$ cat config.mk
export PLATFORM = ihp-sg13g2
export DESIGN_NAME = dmem_arbiter_flat
export DESIGN_NICKNAME = d
export VERILOG_FILES = /design/src/rtl/dmem_arbiter_if.sv /design/src/rtl/dmem_arbiter.sv /design/src/flat_wrapper.sv
export SDC_FILE = /design/constraint.sdc
export NUM_CORES = 1
export LEC_CHECK = 0
export ABC_CLOCK_PERIOD_IN_PS = 1700
export BUFFER_PORTS_ARGS = -buffer_cell sg13g2_buf_1
export CORE_UTILIZATION = 30
export DETAILED_ROUTE_END_ITERATION = 10
export HOLD_SLACK_MARGIN = 0.12
export PLACE_DENSITY_LB_ADDON = 0.12
export SLEW_MARGIN = 20
export SYNTH_ARGS = -nofsm -noshare
export SYNTH_HDL_FRONTEND = slang
export SYNTH_SLANG_ARGS = --single-unit
$ cat constraint.sdc
create_clock -name clk -period 1.7 [get_ports clk]
set_input_delay 0.085 -clock clk [delete_from_list [all_inputs] [get_ports clk]]
set_output_delay 0.085 -clock clk [all_outputs]
set_load 0.005 [all_outputs]
$ cat src/rtl/dmem_arbiter_if.sv
// dmem_arbiter_if: requester, RAM and status signals of the data-RAM arbiter.
// master is the requester/RAM side, slave is the arbiter side.
interface dmem_arbiter_if #(parameter int WIDTH = 32);
   logic             p0_req, p1_req, p0_we, p1_we;
   logic [1:0]       p0_mode, p1_mode;
   logic [WIDTH-1:0] p0_addr, p1_addr, p0_wdata, p1_wdata;
   logic             p0_gnt, p1_gnt, p0_rvalid, p1_rvalid;
   logic [WIDTH-1:0] p0_rdata, p1_rdata;
   logic             mem_we;
   logic [1:0]       mem_mode;
   logic [WIDTH-1:0] mem_addr, mem_din, mem_dout;
   logic             busy;

   modport master (
      output p0_req, p1_req, p0_we, p1_we, p0_mode, p1_mode,
             p0_addr, p1_addr, p0_wdata, p1_wdata, mem_dout,
      input  p0_gnt, p1_gnt, p0_rvalid, p1_rvalid, p0_rdata, p1_rdata,
             mem_we, mem_mode, mem_addr, mem_din, busy
   );

   modport slave (
      input  p0_req, p1_req, p0_we, p1_we, p0_mode, p1_mode,
             p0_addr, p1_addr, p0_wdata, p1_wdata, mem_dout,
      output p0_gnt, p1_gnt, p0_rvalid, p1_rvalid, p0_rdata, p1_rdata,
             mem_we, mem_mode, mem_addr, mem_din, busy
   );
endinterface

$ cat src/rtl/dmem_arbiter.sv
// dmem_arbiter: serialises CPU (port 0) and debug (port 1) accesses onto one single-port data RAM.
// Define DMEM_ARB_STARVE_GUARD_EN to let port 1 win after MAX_WAIT consecutive port-0 grants.
module dmem_arbiter #(
   parameter int WIDTH    = 32,
   parameter int LATENCY  = 1,
   parameter int MAX_WAIT = 4
) (
   input logic           clk,
   input logic           rst,
   dmem_arbiter_if.slave bus
);
   typedef enum logic [1:0] {IDLE, ACCESS, RESP} state_t;
   localparam logic [1:0] CNT_INIT = 2'(LATENCY - 1);
   state_t           state, state_nx;
   logic             owner, we_q, idle, guard, sel0, sel1;
   logic [1:0]       mode_q, cnt;
   logic [WIDTH-1:0] addr_q, wdata_q, rdata;

   if (LATENCY < 1 || LATENCY > 4 || MAX_WAIT < 1 || MAX_WAIT > 15) begin : g_bad_cfg
      $error("dmem_arbiter: LATENCY must be 1..4 and MAX_WAIT 1..15");
   end

   // grants stay low while reset is held even though the FSM sits in IDLE
   assign idle = rst && state == IDLE;
   assign sel1 = idle && bus.p1_req && (!bus.p0_req || guard);
   assign sel0 = idle && bus.p0_req && !sel1;

`ifdef DMEM_ARB_STARVE_GUARD_EN
   logic [3:0] wcnt;
   assign guard = bus.p1_req && wcnt == 4'(MAX_WAIT);
   always_ff @(posedge clk or negedge rst)
      if (!rst) wcnt <= '0;
      else if (idle) wcnt <= (sel1 || !bus.p1_req) ? 4'd0 : (sel0 && wcnt != 4'(MAX_WAIT)) ? wcnt + 4'd1 : wcnt;
`else
   assign guard = 1'b0;
`endif

   always_ff @(posedge clk or negedge rst)
      if (!rst) state <= IDLE;
      else state <= state_nx;

   always_comb begin
      state_nx = state;
      unique case (state)
         IDLE:    state_nx = (sel0 || sel1) ? ACCESS : IDLE;
         ACCESS:  state_nx = cnt == '0 ? RESP : ACCESS;
         default: state_nx = IDLE;
      endcase
   end

   always_ff @(posedge clk or negedge rst)
      if (!rst) begin
         owner   <= 1'b0;
         we_q    <= 1'b0;
         mode_q  <= '0;
         addr_q  <= '0;
         wdata_q <= '0;
         cnt     <= '0;
         rdata   <= '0;
      end else if (sel0 || sel1) begin
         owner   <= sel1;
         we_q    <= sel1 ? bus.p1_we : bus.p0_we;
         mode_q  <= sel1 ? bus.p1_mode : bus.p0_mode;
         addr_q  <= sel1 ? bus.p1_addr : bus.p0_addr;
         wdata_q <= sel1 ? bus.p1_wdata : bus.p0_wdata;
         cnt     <= CNT_INIT;
      end else if (state == ACCESS) begin
         cnt <= cnt - 2'd1;
         if (cnt == '0) rdata <= bus.mem_dout;
      end

   assign bus.p0_gnt    = sel0;
   assign bus.p1_gnt    = sel1;
   assign bus.p0_rvalid = state == RESP && !owner;
   assign bus.p1_rvalid = state == RESP && owner;
   assign bus.p0_rdata  = rdata;
   assign bus.p1_rdata  = rdata;
   // cnt still holds its load value only in the first ACCESS cycle: one pulse per store
   assign bus.mem_we    = state == ACCESS && we_q && cnt == CNT_INIT;
   assign bus.mem_mode  = mode_q;
   assign bus.mem_addr  = addr_q;
   assign bus.mem_din   = wdata_q;
   assign bus.busy      = state != IDLE;
endmodule

$ cat src/flat_wrapper.sv
// flat-port wrapper written by rule: the top's interface ports become plain ports
module dmem_arbiter_flat 
#(
   parameter int WIDTH    = 32,
   parameter int LATENCY  = 1,
   parameter int MAX_WAIT = 4
)
  (clk, rst, bus_p0_req, bus_p1_req, bus_p0_we, bus_p1_we, bus_p0_mode, bus_p1_mode, bus_p0_addr, bus_p1_addr, bus_p0_wdata, bus_p1_wdata, bus_mem_dout, bus_p0_gnt, bus_p1_gnt, bus_p0_rvalid, bus_p1_rvalid, bus_p0_rdata, bus_p1_rdata, bus_mem_we, bus_mem_mode, bus_mem_addr, bus_mem_din, bus_busy);
  dmem_arbiter_if #(.WIDTH(WIDTH)) bus_i ();
  input logic clk;
  input logic rst;
  input wire logic [$bits(bus_i.p0_req)-1:0] bus_p0_req;
  input wire logic [$bits(bus_i.p1_req)-1:0] bus_p1_req;
  input wire logic [$bits(bus_i.p0_we)-1:0] bus_p0_we;
  input wire logic [$bits(bus_i.p1_we)-1:0] bus_p1_we;
  input wire logic [$bits(bus_i.p0_mode)-1:0] bus_p0_mode;
  input wire logic [$bits(bus_i.p1_mode)-1:0] bus_p1_mode;
  input wire logic [$bits(bus_i.p0_addr)-1:0] bus_p0_addr;
  input wire logic [$bits(bus_i.p1_addr)-1:0] bus_p1_addr;
  input wire logic [$bits(bus_i.p0_wdata)-1:0] bus_p0_wdata;
  input wire logic [$bits(bus_i.p1_wdata)-1:0] bus_p1_wdata;
  input wire logic [$bits(bus_i.mem_dout)-1:0] bus_mem_dout;
  output wire logic [$bits(bus_i.p0_gnt)-1:0] bus_p0_gnt;
  output wire logic [$bits(bus_i.p1_gnt)-1:0] bus_p1_gnt;
  output wire logic [$bits(bus_i.p0_rvalid)-1:0] bus_p0_rvalid;
  output wire logic [$bits(bus_i.p1_rvalid)-1:0] bus_p1_rvalid;
  output wire logic [$bits(bus_i.p0_rdata)-1:0] bus_p0_rdata;
  output wire logic [$bits(bus_i.p1_rdata)-1:0] bus_p1_rdata;
  output wire logic [$bits(bus_i.mem_we)-1:0] bus_mem_we;
  output wire logic [$bits(bus_i.mem_mode)-1:0] bus_mem_mode;
  output wire logic [$bits(bus_i.mem_addr)-1:0] bus_mem_addr;
  output wire logic [$bits(bus_i.mem_din)-1:0] bus_mem_din;
  output wire logic [$bits(bus_i.busy)-1:0] bus_busy;
  assign bus_i.p0_req = bus_p0_req;
  assign bus_i.p1_req = bus_p1_req;
  assign bus_i.p0_we = bus_p0_we;
  assign bus_i.p1_we = bus_p1_we;
  assign bus_i.p0_mode = bus_p0_mode;
  assign bus_i.p1_mode = bus_p1_mode;
  assign bus_i.p0_addr = bus_p0_addr;
  assign bus_i.p1_addr = bus_p1_addr;
  assign bus_i.p0_wdata = bus_p0_wdata;
  assign bus_i.p1_wdata = bus_p1_wdata;
  assign bus_i.mem_dout = bus_mem_dout;
  assign bus_p0_gnt = bus_i.p0_gnt;
  assign bus_p1_gnt = bus_i.p1_gnt;
  assign bus_p0_rvalid = bus_i.p0_rvalid;
  assign bus_p1_rvalid = bus_i.p1_rvalid;
  assign bus_p0_rdata = bus_i.p0_rdata;
  assign bus_p1_rdata = bus_i.p1_rdata;
  assign bus_mem_we = bus_i.mem_we;
  assign bus_mem_mode = bus_i.mem_mode;
  assign bus_mem_addr = bus_i.mem_addr;
  assign bus_mem_din = bus_i.mem_din;
  assign bus_busy = bus_i.busy;
  dmem_arbiter #(.WIDTH(WIDTH), .LATENCY(LATENCY), .MAX_WAIT(MAX_WAIT)) u_core (.clk(clk), .rst(rst), .bus(bus_i));
endmodule
==> metrics.csv, run 1 <==
stage,metric,value,unit
yosys,Synth Instances,419,
yosys,post-synthesis mux area share,7.237,%
cts,CTS sink cnt,104,
power,clock share of power,20.3,%
yosys,main combinational cell family by area after synthesis,compound AO/OA/AOI/OAI gates,
cts,clock latency at the later pin of the worst-skew pair,0.30,ns
final_layout,Final Non-Filler Cells,919,
die,Die Area,0.03942,mm²
power,Sequential Power Share,51.4,%
critical_path,CP max-delay cell,dlygate4sd3_1,
die,die height,198.6,µm
drt,Vias/cell,5.160,
sta,Worst-Margin Slew,0.4255,ns
drt,vias after detailed routing,4742,
power,Pleak,0.8845,µW
yosys,Netlist cell types,17,
critical_path,CP endpoint kind,register,
yosys,synthesized area,0.008025,mm²
die,initial core utilization,30.97,%
drt,final WL,25680,µm
drt,final antenna-violating net count,0,
critical_path,Crit path largest cell delay,0.41,ns
critical_path,CP cell instances,nor2_2 -> and3_2 -> buf_4 -> buf_1 -> a22oi_1 -> dlygate4sd3_1 -> o21ai_1,
yosys,Yosys reg bits,104,
power,reported net switching power,2494,µW
placement,hpwl dp,18850,µm
critical_path,crit-path max FO,8,
yosys,simple-gate share of the synthesized area,1.628,%
final_layout,area added between synthesis and finish,72.37,%
run,max cap viols,0,
cts,clock-pin slew on the worst setup and hold paths,0.03,ns
drt,wire length per cell,27.94,µm
power,Combinational Power Share,28.3,%
cts,CTS tree,built,
sta,clock skew,0.004200,ns
sta,final period utilization,93.33,%
global_routing,first-pass GRT wire length,38030,µm
cts,total CTS buffers,17,
critical_path,CP Launch Type,register,
sta,max-fanout violation count,1,
die,num ports,306,
critical_path,CP bufs+invs,3,
global_routing,antenna violations before repair,0,
power,Sw Ratio,23.79,%
sta,RSZ-0062 raised after global routing,no,
drt,drt pass-1 iters,4,
drt,initial drt markers,134,
placement,Placer Congestion,0.6160,
placement,dpl cells,724,
yosys,Syn Nets,589,
sta,Fin. Hold Viols,0,
min_path,Min-Delay Path Class,in2reg,
outcome,failing checks,max-fanout violations,
die,die width,198.6,µm
sta,fin. max-slew vios,0,
cts,htree depth,4,
yosys,synth warn,1,
final_layout,fin nets,1083,
cts,clock tree buffer depth,2,
die,Core Box Area,0.02591,mm²
sta,setup violators final,0,
placement,PortBufs,305,
sta,setup TNS,0,ns
final_layout,layout cell share with drive strength beyond 1,3.808,%
sta,fin crit period,1.587,ns
cts,Clock Root Buffer,buf_8,
power,VDD IR-drop max,0.007183,V
global_routing,GR Overflow Total,0,
drt,DRC viols,0,
sta,Slew headroom,83.03,%
global_routing,GRT Util Overall,8.537,%
power,Pint,7991,µW
outcome,status,"complete, but fails checks",
yosys,sequential fraction of the synthesis area,63.51,%
global_routing,largest net degree at the start of global routing,17,
yosys,xor/xnor cell area share of the yosys netlist,0.1809,%
critical_path,CP Data Required Time,1.86,ns
final_layout,antenna fix cells,0,
yosys,Compound-Gate Fraction of Synth Area,17.09,%
sta,Fmax achieved,630.2,MHz
die,num rows,42,
critical_path,crit-path leading delay family,buffers and inverters,
critical_path,Critical Path AT,1.75,ns
die,Well Taps,0,
power,power density over the cells,758.0,mW/mm²
global_routing,vias in the first global route,5119,
critical_path,CP Class,reg2reg,
yosys,post-synthesis area per instance,19.15,µm²
Yosys cell counts, drive strengths merged:
library cell	instances	share of area [%]
nor3	3	0.43
nor2	4	0.41
buf	58	5.5
inv	72	4.9
or2	1	0.11
dfrbpq	104	64
mux2	32	7.2
a22oi	67	9.1
o21ai	69	7.8
a21oi	2	0.23
nand2	2	0.18
nand3	3	0.34
and3	1	0.16
xor2	1	0.18
path summary, 6_finish.rpt:
| check | slack (ns) | endpoint | depth (start not counted) | from |
|---|---|---|---|---|
| worst max-delay path | 0.11 | u_core.bus.mem_addr[29] | 7 | u_core.state[0] |
| worst min-delay path | 0.13 | u_core.state[0] | 4 | bus_p0_req |
| worst max register to register | 0.11 | u_core.bus.mem_addr[29] | 7 | u_core.state[0] |
| worst min register to register | 0.29 | u_core.bus.mem_din[24] | 2 | u_core.bus.mem_din[24] |
| max in group asynchronous | 0.35 | u_core.bus.p0_rdata[31] | 6 | rst |
| min in group asynchronous | 0.55 | u_core.bus.mem_din[24] | 3 | rst |
what timing repair did:
| action | 4_1_cts | 5_1_grt |
|---|---|---|
| endpoints found under the setup margin | 0 | 30 |
| hold buffers | 152 | 16 |
| hold endpoints to repair | 101 | 11 |
| resized for setup | 0 | 5 |
| setup buffers | 0 | 2 |
registers in the layout, indices dropped and copies added (netlist names):
| register | flops |
|---|---|
| u_core.we_q | 1 |
| u_core.bus.mem_mode | 2 |
| u_core.state | 2 |
| u_core.bus.p0_rdata | 32 |
| u_core.owner | 1 |
| u_core.bus.mem_din | 32 |
| u_core.bus.mem_addr | 32 |
| u_core.cnt | 2 |
worst reg2reg max path, stage delays in order (launching register included):
cell	delay [ns]
dfrbpq_1	0.21
nor2_2	0.11
and3_2	0.23
buf_4	0.16
buf_1	0.18
a22oi_1	0.12
dlygate4sd3_1	0.41
o21ai_1	0.05
cell type report:
| cell class | count | area, µm² |
|---|---|---|
| Fill cell | 1384 | 12080 |
| Sequential cell | 104 | 5095 |
| Clock buffer | 17 | 749.3 |
| Clock inverter | 8 | 43.55 |
| Multi-Input combinational cell | 185 | 2099 |
| Inverter | 72 | 393.7 |
| Timing Repair Buffer | 533 | 5452 |
stage by stage:
step	hold slack, ns	cell area (µm²)	setup WS (ns)	power, µW	util, %
finish	0.1318	13830	0.1133	10490	53.39
global route	0.1627	13830	0.005600	11040	53.39
CTS	-0.02787	13550	0.009766	10480	52.29
detailed placement	0.2773	10270	0.3448	7911	39.65
global placement	0.2766	10270	0.4001	7921	39.62
floorplan	0.1820	8025	0.7249	6609	-
power groups by stage:
stage	sequential [µW]	combinational, µW	clock (µW)
final	5390	2960	2130
after global routing	5490	3290	2260
after CTS	5380	2920	2180
after detailed placement	5400	2510	0
after global placement	5380	2540	0
after floorplan	5350	1260	0
per-layer routing:
layer,GRT usage (%),wire (µm),vias up
Metal5,0,12,-
Metal4,0.07855,394,4
Metal3,14.39,12370,81
Metal2,20.24,12910,2174
Metal1,-,-,2483
cells by family (layout without fill, tap and decap cells):
kind of cell / after synthesis / count (layout)
compound gates: 138 / 138
xor+xnor: 1 / 1
buf+inv: 130 / 630
flops: 104 / 104
mux: 32 / 32
simple gates: 14 / 14
cell usage in the layout (no fill, tap or decap):
| cell | netlist | routed |
|---|---|---|
| buf_4 | 0 | 1 |
| dfrbpq_1 | 104 | 104 |
| or2_1 | 1 | 1 |
| buf_8 | 0 | 3 |
| and3_2 | 0 | 1 |
| buf_16 | 0 | 16 |
| nor2_2 | 1 | 1 |
| nor2_1 | 3 | 3 |
| xor2_1 | 1 | 1 |
| a22oi_1 | 67 | 67 |
| nand2_1 | 2 | 2 |
| inv_1 | 72 | 79 |
| buf_1 | 48 | 351 |
| a21oi_1 | 2 | 2 |
| nor3_1 | 2 | 2 |
| buf_2 | 10 | 11 |
| nand3_1 | 3 | 3 |
| mux2_1 | 32 | 32 |
| dlygate4sd3_1 | 0 | 168 |
| o21ai_1 | 69 | 69 |
| nor3_2 | 1 | 1 |
| inv_2 | 0 | 1 |
(Power assumes the default switching activity.)
==> run 2: changes to the inputs <==
--- a/config.mk
+++ b/config.mk
@@ -8,4 +8,5 @@
 export ABC_CLOCK_PERIOD_IN_PS = 1700
 export BUFFER_PORTS_ARGS = -buffer_cell sg13g2_buf_1
+export CAP_MARGIN = 30
 export CORE_UTILIZATION = 30
 export DETAILED_ROUTE_END_ITERATION = 10
==> constraint.sdc (replaced) <==
create_clock -name clk -period 1.7 [get_ports clk]
set_input_delay 0.255 -clock clk [delete_from_list [all_inputs] [get_ports clk]]
set_output_delay 0.255 -clock clk [all_outputs]
set_load 0.005 [all_outputs]
==> run 2 against run 1 <==
  * Global-route usage fell by 1.2 points
  * Total power is 5.1% lower
  * Critical path type is now reg2out
  * Non-clock buffer count decreased by 158
  * The run still ends with max-fanout violations unresolved
  * Register-to-register slack gained 0.30 ns
  * First-iteration DRC count is 32% lower
  * Critical endpoint is now bus_p0_gnt
  * Largest power group unchanged
==> metrics.csv, run 2 (synthesis gave the netlist of run 1 again) <==
stage,metric,value,unit
die,num rows,42,
sta,fin. max-slew vios,0,
die,num ports,306,
power,VDD IR-drop max,0.01062,V
critical_path,Critical Path AT,1.13,ns
placement,PortBufs,305,
die,Die Area,0.03942,mm²
final_layout,multi-input combinational cell area,0.002099,mm²
cts,CTS tree,built,
global_routing,antenna violations before repair,0,
placement,pre-CTS setup slack,0.3576,ns
global_routing,vias in the first global route,4369,
placement,hpwl dp,19070,µm
sta,Fmax achieved,721.4,MHz
cts,"Hold-fix buffers, CTS",4,
sta,max-fanout violation count,1,
global_routing,GRT Util Overall,7.308,%
drt,Vias/cell,5.214,
min_path,Min-Delay Path Class,in2reg,
final_layout,"most common cell after layout, fill and taps aside",buf_1,
cts,post-CTS resize count,0,
drt,vias after detailed routing,3968,
sta,hold slack,0.1426,ns
final_layout,antenna fix cells,0,
sta,setup violators final,0,
cts,htree depth,4,
final_layout,area added between synthesis and finish,40.56,%
sta,Fin. Hold Viols,0,
die,die width,198.6,µm
final_layout,number of fill cells,1598,
sta,Worst-Margin Slew,0.2340,ns
die,Well Taps,0,
cts,Post-CTS Setup Bufs,0,
drt,final WL,22330,µm
run,max cap viols,0,
outcome,failing checks,max-fanout violations,
drt,drt pass-1 iters,4,
die,initial core utilization,30.97,%
cts,clock-pin slew on the worst setup and hold paths,0.03,ns
placement,dpl cells,726,
final_layout,most frequent cells in the layout,"buf_1 (356), dfrbpq_1 (104), inv_1 (80)",
final_layout,fin nets,925,
sta,clock skew,0.009498,ns
drt,final antenna-violating net count,0,
placement,Placer Congestion,0.6143,
critical_path,CP Data Required Time,1.44,ns
power,power density over the cells,882.4,mW/mm²
outcome,status,"complete, but fails checks",
final_layout,layout cell share with drive strength beyond 1,3.679,%
cts,CTS sink cnt,104,
drt,initial drt markers,91,
sta,Slew headroom,90.67,%
critical_path,CP Launch Type,register,
cts,clock latency at the later pin of the worst-skew pair,0.30,ns
global_routing,first-pass GRT wire length,31740,µm
sta,setup TNS,0,ns
critical_path,CP endpoint kind,primary output,
global_routing,GR Overflow Total,0,
drt,DRC viols,0,
final_layout,area taken by flip-flops and latches,0.005095,mm²
sta,final period utilization,81.54,%
final_layout,fin area,0.01128,mm²
cts,Clock Root Buffer,buf_8,
die,Core Box Area,0.02591,mm²
cts,total CTS buffers,17,
cts,clock tree buffer depth,2,
sta,RSZ-0062 raised after global routing,no,
die,die height,198.6,µm
sta,Worst Slack Setup Final,0.3138,ns
critical_path,CP Class,reg2out,
placement,"Cell Area, Placed",0.01032,mm²
min_path,Hold Path Depth,2,
critical_path,R2R depth,5,
critical_path,crit-path max FO,8,
sta,fin crit period,1.386,ns
drt,wire length per cell,29.34,µm
global_routing,largest net degree at the start of global routing,17,
power,Pleak,0.9763,µW
final_layout,Final Non-Filler Cells,761,
==> run 2: cell count changes in the layout (fill, tap and decap cells not counted) <==
| cell | previous run | this run |
|---|---|---|
| buf_2 | 11 | 4 |
| buf_1 | 351 | 356 |
| and3_2 | 1 | 0 |
| inv_1 | 79 | 80 |
| dlygate4sd3_1 | 168 | 10 |
| buf_4 | 1 | 0 |
| and3_1 | 0 | 1 |
| buf_8 | 3 | 6 |
| inv_2 | 1 | 0 |
==> run 2: path summary, 6_finish.rpt <==
| path | startpoint | to | slack, ns |
|---|---|---|---|
| worst max-delay path | u_core.state[0] | bus_p0_gnt | 0.31 |
| worst min-delay path | bus_mem_dout[23] | u_core.bus.p0_rdata[23] | 0.14 |
| worst max register to register | u_core.cnt[0] | u_core.bus.p0_rdata[7] | 0.41 |
| worst min register to register | u_core.bus.mem_din[11] | u_core.bus.mem_din[11] | 0.29 |
| max in group asynchronous | rst | u_core.bus.mem_addr[15] | 0.74 |
| min in group asynchronous | rst | u_core.owner | 0.38 |
==> run 2: through the flow <==
stage | total power [µW] | utilization, %
2_1_floorplan | 6609 | -
3_3_place_gp | 7898 | 39.85
3_5_place_dp | 7908 | 39.85
4_1_cts | 10080 | 43.16
5_1_grt | 10500 | 43.54
6_report | 9954 | 43.54
==> run 2: area by class of cell <==
type / instances / share of cell area, %
Clock buffer: 17 / 6.643
Clock inverter: 8 / 0.3860
Inverter: 72 / 3.474
Timing Repair Buffer: 375 / 25.72
Multi-Input combinational cell: 185 / 18.61
Sequential cell: 104 / 45.17
==> run 2: where the power goes <==
part / total (µW) / switching (µW) / internal (µW)
Sequential: 5360 / 408 / 4950
Clock: 2120 / 699 / 1420
Combinational: 2470 / 1260 / 1220
==> run 2: critical path, cell delays in order, from the launching register on <==
cell,delay [ns]
dfrbpq_1,0.21
nor2_2,0.11
and3_1,0.22
buf_1,0.19
buf_1,0.12
==> run 2: metal layers <==
metal	up-vias	track usage [%]	wire length, µm
Metal4	0	0	84
Metal2	1773	15.53	10490
Metal1	2167	-	-
Metal3	28	13.78	11750
Metal5	-	0	0
